### config.mk
export PLATFORM = asap7
export DESIGN_NAME = pc_sequencer
export DESIGN_NICKNAME = d
export VERILOG_FILES = /design/src/rtl/pc_seq_pkg.sv /design/src/rtl/pc_ret_stack.sv /design/src/rtl/pc_sequencer.sv
export SDC_FILE = /design/constraint.sdc
export NUM_CORES = 1
export LEC_CHECK = 0
export BUFFER_PORTS_ARGS = -buffer_cell BUFx2_ASAP7_75t_R
export CAP_MARGIN = 5
export CORE_MARGIN = 0.75
export CORE_UTILIZATION = 35
export CORNER = BC
export CTS_CLUSTER_SIZE = 12
export DETAILED_ROUTE_END_ITERATION = 7
export GPL_ROUTABILITY_DRIVEN = 1
export SETUP_SLACK_MARGIN = 10.0
export SLEW_MARGIN = 20
export SYNTH_ARGS = -nofsm -noshare
export SYNTH_HDL_FRONTEND = slang
export SYNTH_SLANG_ARGS = --single-unit
### constraint.sdc
# times in ps, capacitances in fF
create_clock -name clk -period 522 [get_ports clk]
set_clock_uncertainty 15 [all_clocks]
set_input_delay 104.4 -clock clk [delete_from_list [all_inputs] [get_ports clk]]
set_output_delay 104.4 -clock clk [all_outputs]
set_load 1 [all_outputs]
### src/rtl/pc_seq_pkg.sv
// Shared encodings for the program-counter sequencer: FSM states and
// the next-PC source select used by the PC mux.
package pc_seq_pkg;

  typedef enum logic {
    RUN    = 1'b0,
    HALTED = 1'b1
  } seq_state_t;

  typedef enum logic [2:0] {
    HOLD   = 3'd0,
    RET    = 3'd1,
    CALL   = 3'd2,
    JUMP   = 3'd3,
    BRANCH = 3'd4,
    INC    = 3'd5
  } pc_src_t;

endpackage

### src/rtl/pc_ret_stack.sv
// Return-address stack: registered occupancy count, unreset entry storage,
// and a combinational view of the top entry.
module pc_ret_stack #(
  parameter int WIDTH = 4,
  parameter int DEPTH = 4
) (
  input  logic             clk,
  input  logic             reset,
  input  logic             push,
  input  logic             pop,
  input  logic [WIDTH-1:0] din,
  output logic [WIDTH-1:0] dout,
  output logic             full,
  output logic             empty
);

  localparam int AW = $clog2(DEPTH);
  localparam int CW = AW + 1;

  logic [WIDTH-1:0] mem [DEPTH];
  logic [CW-1:0]    count;
  logic [CW-1:0]    count_m1;
  logic [AW-1:0]    wr_idx;
  logic [AW-1:0]    top_idx;

  assign count_m1 = count - CW'(1);
  assign wr_idx   = count[AW-1:0];
  assign top_idx  = count_m1[AW-1:0];
  assign full     = (count == CW'(DEPTH));
  assign empty    = (count == '0);
  assign dout     = mem[top_idx];

  always_ff @(posedge clk or negedge reset) begin
    if (!reset) begin
      count <= '0;
    end else if (push && !full) begin
      count <= count + CW'(1);
    end else if (pop && !empty) begin
      count <= count_m1;
    end
  end

  // Entries carry no reset; the count alone says which ones are valid.
  always_ff @(posedge clk) begin
    if (push && !full) begin
      mem[wr_idx] <= din;
    end
  end

endmodule

### src/rtl/pc_sequencer.sv
// Program-counter sequencer: RUN/HALTED FSM, prioritised next-PC mux and
// a return stack with sticky overflow/underflow flags.
module pc_sequencer
  import pc_seq_pkg::*;
#(
  parameter int              PC_W        = 4,
  parameter int              STACK_DEPTH = 4,
  parameter logic [PC_W-1:0] RESET_VEC   = '0
) (
  input  logic            clk,
  input  logic            reset,
  input  logic            stall,
  input  logic            halt,
  input  logic            resume,
  input  logic            jump_en,
  input  logic [PC_W-1:0] jump_addr,
  input  logic            branch_en,
  input  logic            branch_taken,
  input  logic [PC_W-1:0] branch_off,
  input  logic            call_en,
  input  logic            ret_en,
  output logic [PC_W-1:0] pc,
  output logic            running,
  output logic            stack_ovf,
  output logic            stack_unf
);

  seq_state_t      state, next_state;
  pc_src_t         src;
  logic [PC_W-1:0] pc_inc, pc_next, stack_top;
  logic            push, pop, full, empty, ovf_set, unf_set;

  assign pc_inc  = pc + PC_W'(1);
  assign running = (state == RUN);

  pc_ret_stack #(
    .WIDTH(PC_W),
    .DEPTH(STACK_DEPTH)
  ) u_stack (
    .clk  (clk),
    .reset(reset),
    .push (push),
    .pop  (pop),
    .din  (pc_inc),
    .dout (stack_top),
    .full (full),
    .empty(empty)
  );

  always_ff @(posedge clk or negedge reset) begin
    if (!reset) begin
      state     <= RUN;
      pc        <= RESET_VEC;
      stack_ovf <= 1'b0;
      stack_unf <= 1'b0;
    end else begin
      state     <= next_state;
      pc        <= pc_next;
      stack_ovf <= stack_ovf | ovf_set;
      stack_unf <= stack_unf | unf_set;
    end
  end

  // Halt is sampled even while stalled; HALTED only listens to resume.
  always_comb begin
    next_state = state;
    src        = HOLD;
    push       = 1'b0;
    pop        = 1'b0;
    ovf_set    = 1'b0;
    unf_set    = 1'b0;
    case (state)
      RUN: begin
        if (halt) next_state = HALTED;
        if (stall) begin
          src = HOLD;
        end else if (ret_en) begin
          if (empty) begin
            src     = INC;
            unf_set = 1'b1;
          end else begin
            src = RET;
            pop = 1'b1;
          end
        end else if (call_en) begin
          src = CALL;
          if (full) ovf_set = 1'b1;
          else      push    = 1'b1;
        end else if (jump_en) begin
          src = JUMP;
        end else if (branch_en && branch_taken) begin
          src = BRANCH;
        end else begin
          src = INC;
        end
      end
      HALTED: begin
        if (resume && !halt) next_state = RUN;
      end
      default: next_state = RUN;
    endcase
  end

  always_comb begin
    pc_next = pc;
    case (src)
      HOLD:    pc_next = pc;
      RET:     pc_next = stack_top;
      CALL:    pc_next = jump_addr;
      JUMP:    pc_next = jump_addr;
      BRANCH:  pc_next = pc + branch_off;
      INC:     pc_next = pc_inc;
      default: pc_next = pc;
    endcase
  end

endmodule

Word level (Yosys, flattened, before mapping)
Memory sizes are Yosys's and may differ from the RTL's.
Cells that the tools add are included.
{"block": "word_totals", "word_cells": 63, "memories": 1, "input_bits": 18, "ramBits": 16, "reg_bits": 10}
{"memory": "u_stack.mem", "depth": 4, "word_bits": 4, "read_ports": 1, "rd_clocked_by_memory_dff": 0, "write_ports": 1, "line": "pc_ret_stack.sv:20", "text": "logic [WIDTH-1:0] mem [DEPTH];"}
{"block": "classes", "n_addsub": 4, "bitwise_logic": 3, "mux": 33, "n_eq_ne": 6, "n_reduce_logical": 11}
{"operator": "two-way mux 3 bit", "count": 8}
{"operator": "two-way mux 1 bit", "count": 23}
{"operator": "one-hot mux 4 bit (4 select lines)", "count": 1}
{"operator": "equality test 3 bit (second input constant)", "count": 3}
{"operator": "equality test 3 x 2 -> 1 bit (second input constant)", "count": 2}
{"operator": "adder 4 x 1 -> 4 bit (second input constant)", "count": 1}
{"operator": "adder 4 bit", "count": 1}
{"operator": "logical AND 1 bit", "count": 4}
{"operator": "nonzero test 4 bit", "count": 1}
{"operator": "adder 3 x 1 -> 3 bit (second input constant)", "count": 1}
{"operator": "equality test 3 x 1 -> 1 bit (second input constant)", "count": 1}
{"operator": "logical NOT 1 bit", "count": 3}
{"operator": "logical NOT 3 bit", "count": 1}
{"operator": "subtractor 3 x 1 -> 3 bit (second input constant)", "count": 1}
{"operator": "OR 1 bit", "count": 2}
{"operator": "one-hot mux 1 bit (2 select lines)", "count": 1}
{"operator": "nonzero test 2 bit", "count": 1}
{"operator": "OR reduction 2 bit", "count": 1}
{"operator": "inverter 1 bit", "count": 1}

Longest topological paths before layout
Gate-level depths: netlist (run 1).
{"block": "depth", "word_depth": 10, "depth_mapped": 8, "depth_no_buf": 7}

Hierarchy
From an unflattened synthesis (run 1), not the netlist that was laid out.
{"block": "hier_totals", "hier_cells": 190, "hier_area_um2": 24.057}
{"mod": "pc_ret_stack", "cells_each": 117, "area_per_inst_um2": 14.609, "seq_area_each_um2": 5.803, "instances": 1}
{"mod": "pc_sequencer", "cells_each": 73, "area_per_inst_um2": 9.448, "seq_area_each_um2": 2.654, "instances": 1}

Worst setup path before layout (run 1)
Ideal clock, no wire load.
{"block": "synth_timing", "path_kind": "input to register", "from": "input stall", "to": "register pc[3]", "slack_ps": 276.6, "arrival_ps": 215.7, "n_path_buf": 0, "stages": 5, "path_cell_list": "INVx3 > AND2x2 > AND5x1 > AND5x1 > OA31x2"}
{"block": "synth_between", "elab_chain_len": 5, "elab_cells_between_ends": 10, "cone_classes": "eq/ne (5); mux (3); reduce/logical (2)"}
{"element": "start, declared", "line": "pc_sequencer.sv:12", "text": "input logic stall,"}
{"element": "two-way mux 3 bit (*)", "line": "pc_sequencer.sv:75", "text": "if (stall) begin"}
{"element": "two-way mux 3 bit (*)", "line": "pc_sequencer.sv:72", "text": "case (state)"}
{"element": "equality test 3 x 2 -> 1 bit", "line": "pc_sequencer.sv:106", "text": "case (src)"}
{"element": "OR reduction 2 bit (no source line)"}
{"element": "one-hot mux 4 bit (4 select lines) / nonzero test 4 bit (equally long branches)"}
{"element": "end signal, assigned", "line": "pc_sequencer.sv:58", "text": "pc <= pc_next;"}
{"element": "end, declared", "line": "pc_sequencer.sv:22", "text": "output logic [PC_W-1:0] pc,"}
Mark *: on every way between the ends. The rest lies on a longest branch, timed or not.
A chain may end at the register's enable or synchronous reset.

Worst setup path after layout (run 1)
{"block": "layout_timing", "from": "register pc[0]", "to": "output pc[0]"}
No word-level cell between the ends.

==> run metrics, run 1 <==
WS Path Type flop to output port; asr flop ratio synth 38.5%; synthesized area per cell 0.133 um^2; post-synthesis sequential area ratio 35.5%; Hold Crit Class flop to flop; hold_buf cts 0; Clock Power Share 8.9%; Clk Latency, worst-skew pair 40 ps; Initial DRT Pass Iterations 2; CP Launch Type flop; RSZ-0062 raised after global routing no; Die Height 9.76 um; Yosys reg bits 26; crit end category output port; CP Data Required Time 403 ps; Synth Warn # 1; row cnt 30; wire per inst 1.76 um; core box area 66.5 um^2; gpl congestion 0.552; FF+latch area 8.46 um^2; Clock Root Buffer BUFx2; Commonest cells post-synth 22 x NAND2x1, 17 x INVx1, 16 x AO21x1, 16 x DFFHQNx1, 15 x OA21x2; Nets 228; post-synth top area share 19.6%; complex-gate fraction of the synthesized area 26.7%; post-route minimum period 265 ps; max_slew headroom 58.7%; buffers added on ports 24; worst hold slack 22.5 ps; dpl cells 264; maximum capacitance violations 0; synth top area cells DFFHQNx1 20%, DFFASRHQNx1 16%, NAND2x1 8.1%, OA21x2 6.4%, AO21x1 5.9%; clock slew at reported path FFs 34 ps; residual DRC count 0; CTS tree built; Int Pwr 0.243 mW; Worst EP arrival 146 ps; Clock Tree Buf Depth 2; initial drt markers 36; diodes inserted 0; clock sink total 26; Final Cycle Share 50.8%; largest net degree at the start of global routing 22; final antenna-violating net count 0; via count 1639; most frequent cell after synthesis NAND2x1; Synth Flop Type DFFHQNx1; Chip Width 9.76 um; multi-input logic area 13.5 um^2; Adder-Cell Fraction of Synth Area 0.856%; Cells after Synth 179; final setup fails 0; final core occ 40.9%; aggregate routed wire length 471 um; cell leakage power 15.2 nW; XOR/XNOR share of the synthesized area 5.44%; first-pass GRT wire length 771 um; Flop pwr share 44.4%; FMAX 3.77 GHz; Filler cells 355; PostCTS Resize Cnt 0; worst vdd ir 2.26 mV; DR vias/cell 6.12; mapped cell area 23.9 um^2; Hold Violations, Final 0; Layout area overhead 13.9%; number of global-route vias before repair 1521; hpwl dp 362 um; share of cells above drive strength 1 37.0%; Crit Path Max Fanout 8; # H-tree levels 1; status completed; leading area contributor after synthesis DFFHQNx1; Tightest Pin Transition 132 ps; Num CTS Buffers 3; Ports 25; Initial Util 35.9%; Simple-Gate Fraction of Synth Area 23.5%; power per cell area 14300 nW/um^2; largest family of logic cells by synthesized area compound AO/OA/AOI/OAI gates; Logic pwr share 46.7%; net switching power 0.145 mW; Final TNS setup 0 ps; Net Sw Frac 37.4%; Non-Filler Instances 268; post-synth cell types 37; total track usage 6.32%; total gr overflow 0; Pins Over Slew Limit 0; die footprint 95.2 um^2; post-CTS setup buffers 0
-- state kept, by name, indices dropped and copies added (netlist names) --
name	flops
pc	4
stack_ovf	1
stack_unf	1
state	1
u_stack.count	3
u_stack.mem	16
-- metrics by stage --
step	cell area (um^2)	total power [mW]	setup WS, ps
after floorplan	24.2	0.337	277
after global placement	26.9	0.358	246
after detailed placement	26.9	0.357	246
after CTS	27.2	0.390	255
after global routing	27.2	0.404	250
final	27.2	0.387	257
-- cells in the final DEF (no fill, tap or decap), types with 2 or more instances in the layout --
cell type	instances
AO221x1	5
OR2x2	6
OA211x2	7
AND3x1	6
NAND2x1	22
BUFx2	27
TIEHIx1	10
OR3x1	4
OAI21x1	5
AO21x1	16
AND4x1	4
XOR2x2	3
OR4x1	4
INVx3	2
AND5x1	2
INVx1	17
DFFASRHQNx1	10
AOI211x1	2
OA21x2	15
NOR2x1	4
AND2x2	4
DFFHQNx1	16
INVx2	2
XNOR2x2	4
OA31x2	2
-- metal layers --
| metal | share of wire (%) | global-route usage, % | vias to the layer above | wire length, um |
|---|---|---|---|---|
| M1 | - | - | 668 | - |
| M2 | 42 | 14.7 | 895 | 198 |
| M3 | 50 | 12.7 | 67 | 235 |
| M4 | 6.6 | 1.94 | 9 | 31 |
| M5 | 1.3 | 1.06 | 0 | 6 |
| M6 | 0 | 0 | 0 | 0 |
| M7 | 0 | 0 | - | 0 |
-- critical path, stage by stage, from the launching register on --
cell and delay (ps):
DFFASRHQNx1 70, INVx2 19, BUFx2 18
-- path summary, 6_finish.rpt --
check / start / endpoint / slack, ps / depth (start not counted)
min in group asynchronous: reset / pc[2]$_DFFE_PN0P_ / 45 / 1
min: stack_unf$_DFF_PN0_ / stack_unf$_DFF_PN0_ / 22 / 1
min reg2reg: stack_unf$_DFF_PN0_ / stack_unf$_DFF_PN0_ / 22 / 1
max: pc[0]$_DFFE_PN0P_ / pc[0] / 257 / 2
max reg2reg: u_stack.count[0]$_DFFE_PN0P_ / pc[0]$_DFFE_PN0P_ / 268 / 5
max in group asynchronous: reset / pc[1]$_DFFE_PN0P_ / 434 / 1
-- cell families (layout without fill, tap and decap cells) --
kind of cell | Yosys count | count (layout)
DFF | 26 | 26
and+or+nand+nor | 59 | 59
adders and majority gates | 1 | 1
AOI/OAI and AO/OA | 55 | 55
other | 1 | 10
xor gates and xnor gates | 8 | 8
buffers and inverters | 29 | 49
-- power by group through the flow --
stage | Combinational, mW | Sequential (mW) | Clock (mW)
after global placement | 0.182 | 0.176 | 0
after CTS | 0.182 | 0.173 | 0.0352
after detailed placement | 0.181 | 0.176 | 0
after floorplan | 0.182 | 0.155 | 0
final | 0.181 | 0.172 | 0.0344
after global routing | 0.190 | 0.176 | 0.0377
-- area by class of cell --
| type | instances | area share [%] |
|---|---|---|
| inverter | 21 | 3.76 |
| clock buffer | 3 | 0.805 |
| multi-input combinational | 123 | 49.5 |
| tie | 10 | 1.61 |
| sequential | 26 | 31.1 |
| clock inverter | 1 | 0.268 |
| tap | 60 | 6.44 |
| timing repair buffer | 24 | 6.44 |
Note: power is estimated with default switching activity, not from simulation.
==> inputs of run 2 (changes only) <==
ABC_AREA = 1   (was unset)
clock period = 270 ps   (was 522 ps; I/O delays follow)
==> run 2 against run 1 <==
  * Count of clock-buffer cells in the layout did not move
  * Synthesized area rose by 11%
  * Die area rose by 9.6%
  * Non-clock buffer count rose by 3
  * Via count rose by 4.8%
  * Synthesized cell count rose by 16%
  * Combinational power rose to 2.5 times the previous value
  * Critical path type unchanged
  * Highest routed layer unchanged
==> run metrics, run 2 <==
crit path from pc[0]$_DFFE_PN0P_; R2R setup slack 44 ps; buffers added on ports 24; diodes inserted 0; CP Data Required Time 201 ps; aggregate routed wire length 454 um; leading area contributor after synthesis DFFHQNx1; Final Cycle Share 86.6%; CP cell instances INVx1, BUFx2; max reg flops 16; dpl cells 302; most frequent cells in the layout 28 x INVx1, 28 x NOR2x1, 28 x BUFx2; hpwl dp 376 um; total gr overflow 0; final setup fails 0; via count 1718; final instance area 30.3 um^2; total track usage 5.93%; dpl cell area 29.9 um^2; critical path's top delay family flip-flops; Chip Width 10.2 um; synthesized area per cell 0.128 um^2; Synth Flop Type DFFHQNx1; CTS tree built; post-synth cell types 31; largest net degree at the start of global routing 16; Initial Util 35.4%; Initial DRT Pass Iterations 2; RSZ-0062 raised after global routing no; core box area 75.1 um^2; Clk Latency, worst-skew pair 40 ps; Crit Path Max Fanout 9; Die Height 10.2 um; post-synthesis sequential area ratio 31.8%; row cnt 32; worst-case reg-to-reg path depth 7; # H-tree levels 1; worst vdd ir 4.90 mV; Pins Over Slew Limit 0; Non-Filler Instances 307; FMAX 4.28 GHz; Final TNS setup 0 ps; DR vias/cell 5.60; Hold Crit Class input port to asynchronous set/reset pin; Layout area overhead 14.1%; Final Power 0.847 mW; share of cells above drive strength 1 24.3%; Ports 25; Clock Tree Buf Depth 2; Nets 263; Top Registers u_stack.mem (16), pc (4), u_stack.count (3); Most flops, register u_stack.mem; initial drt markers 28; mapped cell area 26.6 um^2; clock sink total 26; crit end category output port; final antenna-violating net count 0; gpl congestion 0.528; post-synth top area share 17.6%; Clock Root Buffer BUFx2; Tightest Pin Transition 68.5 ps; Synth Warn # 1; Yosys reg bits 26; WP buf/inv 2; post-CTS setup buffers 0; Num CTS Buffers 3; Hold Violations, Final 0; synth top area cells DFFHQNx1 18%, DFFASRHQNx1 14%, NOR2x1 9.2%, NAND2x1 8.9%, AO21x1 6.6%; asr flop ratio synth 38.5%; cell leakage power 16.4 nW; Worst R2R Start u_stack.count[0]$_DFFE_PN0P_; maximum capacitance violations 0; clock slew at reported path FFs 37 ps; first-pass GRT wire length 770 um; CP max stage cell DFFASRHQNx1; die footprint 104 um^2; status completed; max_slew headroom 78.6%; Filler cells 405; Commonest cells post-synth 28 x INVx1, 28 x NOR2x1, 27 x NAND2x1; CP max stage delay 72 ps; Cells after Synth 208; Worst EP arrival 165 ps; residual DRC count 0; number of global-route vias before repair 1701; RR Endpoint pc[1]$_DFFE_PN0P_; CP Launch Type flop; post-route minimum period 234 ps; WS Path Type flop to output port; power per cell area 27900 nW/um^2; wire per inst 1.48 um
[run 2: cell types whose count changed in the layout (fill, tap and decap cells not counted), moves of 6 or more]
cell / change
AOI21x1: +13
INVx1: +11
NAND3x1: +8
NOR2x1: +24
OA211x2: -7
OA21x2: -15
OR2x2: -6
[run 2: how the worst max path moves through the flow]
stage	end	cells past startpoint	slack (ps)
after floorplan	u_stack.count[0]$_DFFE_PN0P_	6	68
after global placement	pc[1]$_DFFE_PN0P_	9	49
after detailed placement	pc[2]$_DFFE_PN0P_	9	48
after CTS	pc[0]	2	34
after global routing	pc[0]	2	28
final	pc[0]	2	36
[run 2: cells by family (layout without fill, tap and decap cells)]
logic type               after synthesis  in the layout  synth area share (%)
AO/OA/AOI/OAI                         46             46                  18.8
AND/OR/NAND/NOR                       86             86                  33.7
XOR/XNOR                               9              9                  5.49
adder cells (fa/ha/maj)                1              1                 0.768
flip-flops                            26             26                  31.8
other                                  1             10                 0.165
buffers and inverters                 39             65                  9.28
[run 2: what timing repair did]
item | in CTS | in global routing
hold buffers | 1 | 0
hold endpoints to repair | 10 | 0
resized for setup | 0 | 0
[run 2: final cells by class]
cell class	count	area, um^2	share of cell area [%]
sequential	26	8.46	27.9
tie	10	0.437	1.44
inverter	34	1.66	5.48
clock buffer	3	0.219	0.722
timing repair buffer	27	2.00	6.59
tap	64	1.87	6.16
multi-input combinational	142	15.6	51.5
clock inverter	1	0.0729	0.241
[run 2: routing by layer]
metal / part of all wire, % / wire, um / GRT usage [%] / vias up
M1: - / - / - / 712
M2: 45 / 205 / 14.0 / 940
M3: 48 / 218 / 11.8 / 52
M4: 4.8 / 22 / 1.64 / 14
M5: 1.5 / 7 / 1.29 / 0
M6: 0 / 0 / 0 / 0
M7: 0 / 0 / 0 / -
[run 2: report_power, final]
part	internal [mW]	total (mW)	switching (mW)
clock	0.0177	0.0678	0.0502
sequential	0.253	0.320	0.0671
combinational	0.203	0.459	0.256
[run 2: metrics by stage]
step	utilization [%]	hold WS, ps	worst slack (ps)
2_1_floorplan	-	21.0	68.4
4_1_cts	40.4	5.53	34.5
5_1_grt	40.4	5.13	27.7
3_5_place_dp	39.9	22.9	48.1
3_3_place_gp	39.9	22.5	49.5
6_report	40.4	5.25	36.2
==> inputs of run 3 (changes only) <==
CORE_MARGIN = 2   (was 0.75)
CORE_UTILIZATION = 58   (was 35)
PLACE_DENSITY = 0.81   (was unset)
==> run 3 against run 2 <==
  * Setup slack better by 6.4 ps
  * Core utilization increased by 28 points
  * Worst hold slack improved by 0.43 ps
  * Largest cell class unchanged
==> run metrics, run 3 (synthesis results as in run 2) <==
Final TNS setup 0 ps; via count 1738; Flop pwr share 37.2%; largest net degree at the start of global routing 16; aggregate routed wire length 459 um; Clock Tree Buf Depth 2; Layout area overhead 12.4%; core box area 43.4 um^2; Final Cycle Share 84.2%; gpl congestion 0.567; row cnt 24; post-route minimum period 227 ps; status completed; clock slew at reported path FFs 35 ps; FMAX 4.40 GHz; max reg flops 16; M2 wire length 176 um; Crit Path Max Fanout 9; max_slew headroom 80.8%; final antenna-violating net count 0; maximum capacitance violations 0; M3 WL 218 um; Chip Width 10.8 um; Net Sw Frac 44.1%; Nets 263; Most flops, register u_stack.mem; Pins Over Slew Limit 0; buffers added on ports 24; Clock Root Buffer BUFx2; wire per inst 1.58 um; residual DRC count 0; Initial DRT Pass Iterations 4; total gr overflow 0; net switching power 0.373 mW; Die Height 10.8 um; RSZ-0062 raised after global routing no; Top Registers u_stack.mem (16), pc (4), u_stack.count (3); Initial Util 61.2%; diodes inserted 0; Ports 25; clock sink total 26; hpwl dp 392 um; first-pass GRT wire length 783 um; crit end category output port; Hold Violations, Final 0; worst hold slack 5.68 ps; WL M4 43 um; final setup fails 0; share of cells above drive strength 1 24.3%; DR vias/cell 5.97; initial drt markers 17; Final Power 0.847 mW; cell leakage power 16.4 nW; Num CTS Buffers 3; Clk Latency, worst-skew pair 39 ps; power per cell area 28400 nW/um^2; most frequent cells in the layout 28 x INVx1, 28 x NOR2x1, 28 x BUFx2; number of global-route vias before repair 1640; Tightest Pin Transition 61.5 ps; worst vdd ir 4.84 mV; Worst EP arrival 158 ps; # H-tree levels 1; total track usage 5.24%; CP Data Required Time 201 ps; Clock Power Share 7.8%; CTS tree built; Int Pwr 0.473 mW; die footprint 116 um^2; CP Launch Type flop; WS Path Type flop to output port; final core occ 68.8%; Hold Crit Class input port to asynchronous set/reset pin; Logic pwr share 55.0%
[run 3: path summary, 6_finish.rpt]
kind                                      from  cells after the start  slack, ps                      endpoint
max                          pc[0]$_DFFE_PN0P_                      2         43                         pc[0]
min                                      reset                      2          6             pc[2]$_DFFE_PN0P_
max reg2reg                    state$_DFF_PN0_                      6         54  u_stack.count[0]$_DFFE_PN0P_
min reg2reg                stack_unf$_DFF_PN0_                      1         23           stack_unf$_DFF_PN0_
max in group asynchronous                reset                      2        221  u_stack.count[1]$_DFFE_PN0P_
min in group clk                          halt                      2          7               state$_DFF_PN0_
[run 3: worst max-delay path: stages (launching register included)]
cell and delay, ps:
DFFASRHQNx1 70, INVx1 29, BUFx2 20
[run 3: cell type report]
| type | instances | area [um^2] |
|---|---|---|
| tap | 48 | 1.40 |
| inverter | 34 | 1.66 |
| clock buffer | 3 | 0.219 |
| fill | 240 | 13.5 |
| clock inverter | 1 | 0.0875 |
| multi-input combinational | 142 | 15.6 |
| tie | 10 | 0.437 |
| sequential | 26 | 8.46 |
| timing repair buffer | 27 | 2.00 |
[run 3: per-stage QoR]
step                      area (um^2)  instances  worst slack, ps
final                            29.9        291             42.6
after global routing             29.9        291             35.2
after CTS                        29.9        291             39.9
after detailed placement         29.5        286             46.7
after global placement           29.5        286             50.8
after floorplan                  27.0        217             68.4
[run 3: per-layer routing]
metal  vias to the layer above  GRT usage (%)  share of wire [%]
M1                         712              -                  -
M2                         921           11.6                 38
M3                          85           10.2                 47
M4                          20           1.82                9.4
M5                           0           1.94                4.6
M6                           0              0                  0
M7                           -              0                  0
[run 3: power groups by stage]
| stage | Clock, mW | Sequential, mW | Combinational, mW |
|---|---|---|---|
| after global routing | 0.0709 | 0.321 | 0.486 |
| final | 0.0663 | 0.315 | 0.465 |
| after detailed placement | 0 | 0.321 | 0.465 |
| after floorplan | 0 | 0.305 | 0.444 |
| after global placement | 0 | 0.321 | 0.463 |
| after CTS | 0.0668 | 0.316 | 0.467 |
[run 3: what timing repair did]
| action | in CTS | in global routing |
|---|---|---|
| endpoints found under the setup margin | 0 | 0 |
| gates resized for setup | 0 | 0 |
| hold endpoints to repair | 10 | 0 |
| setup buffers | 0 | 0 |
| hold buffers | 1 | 0 |
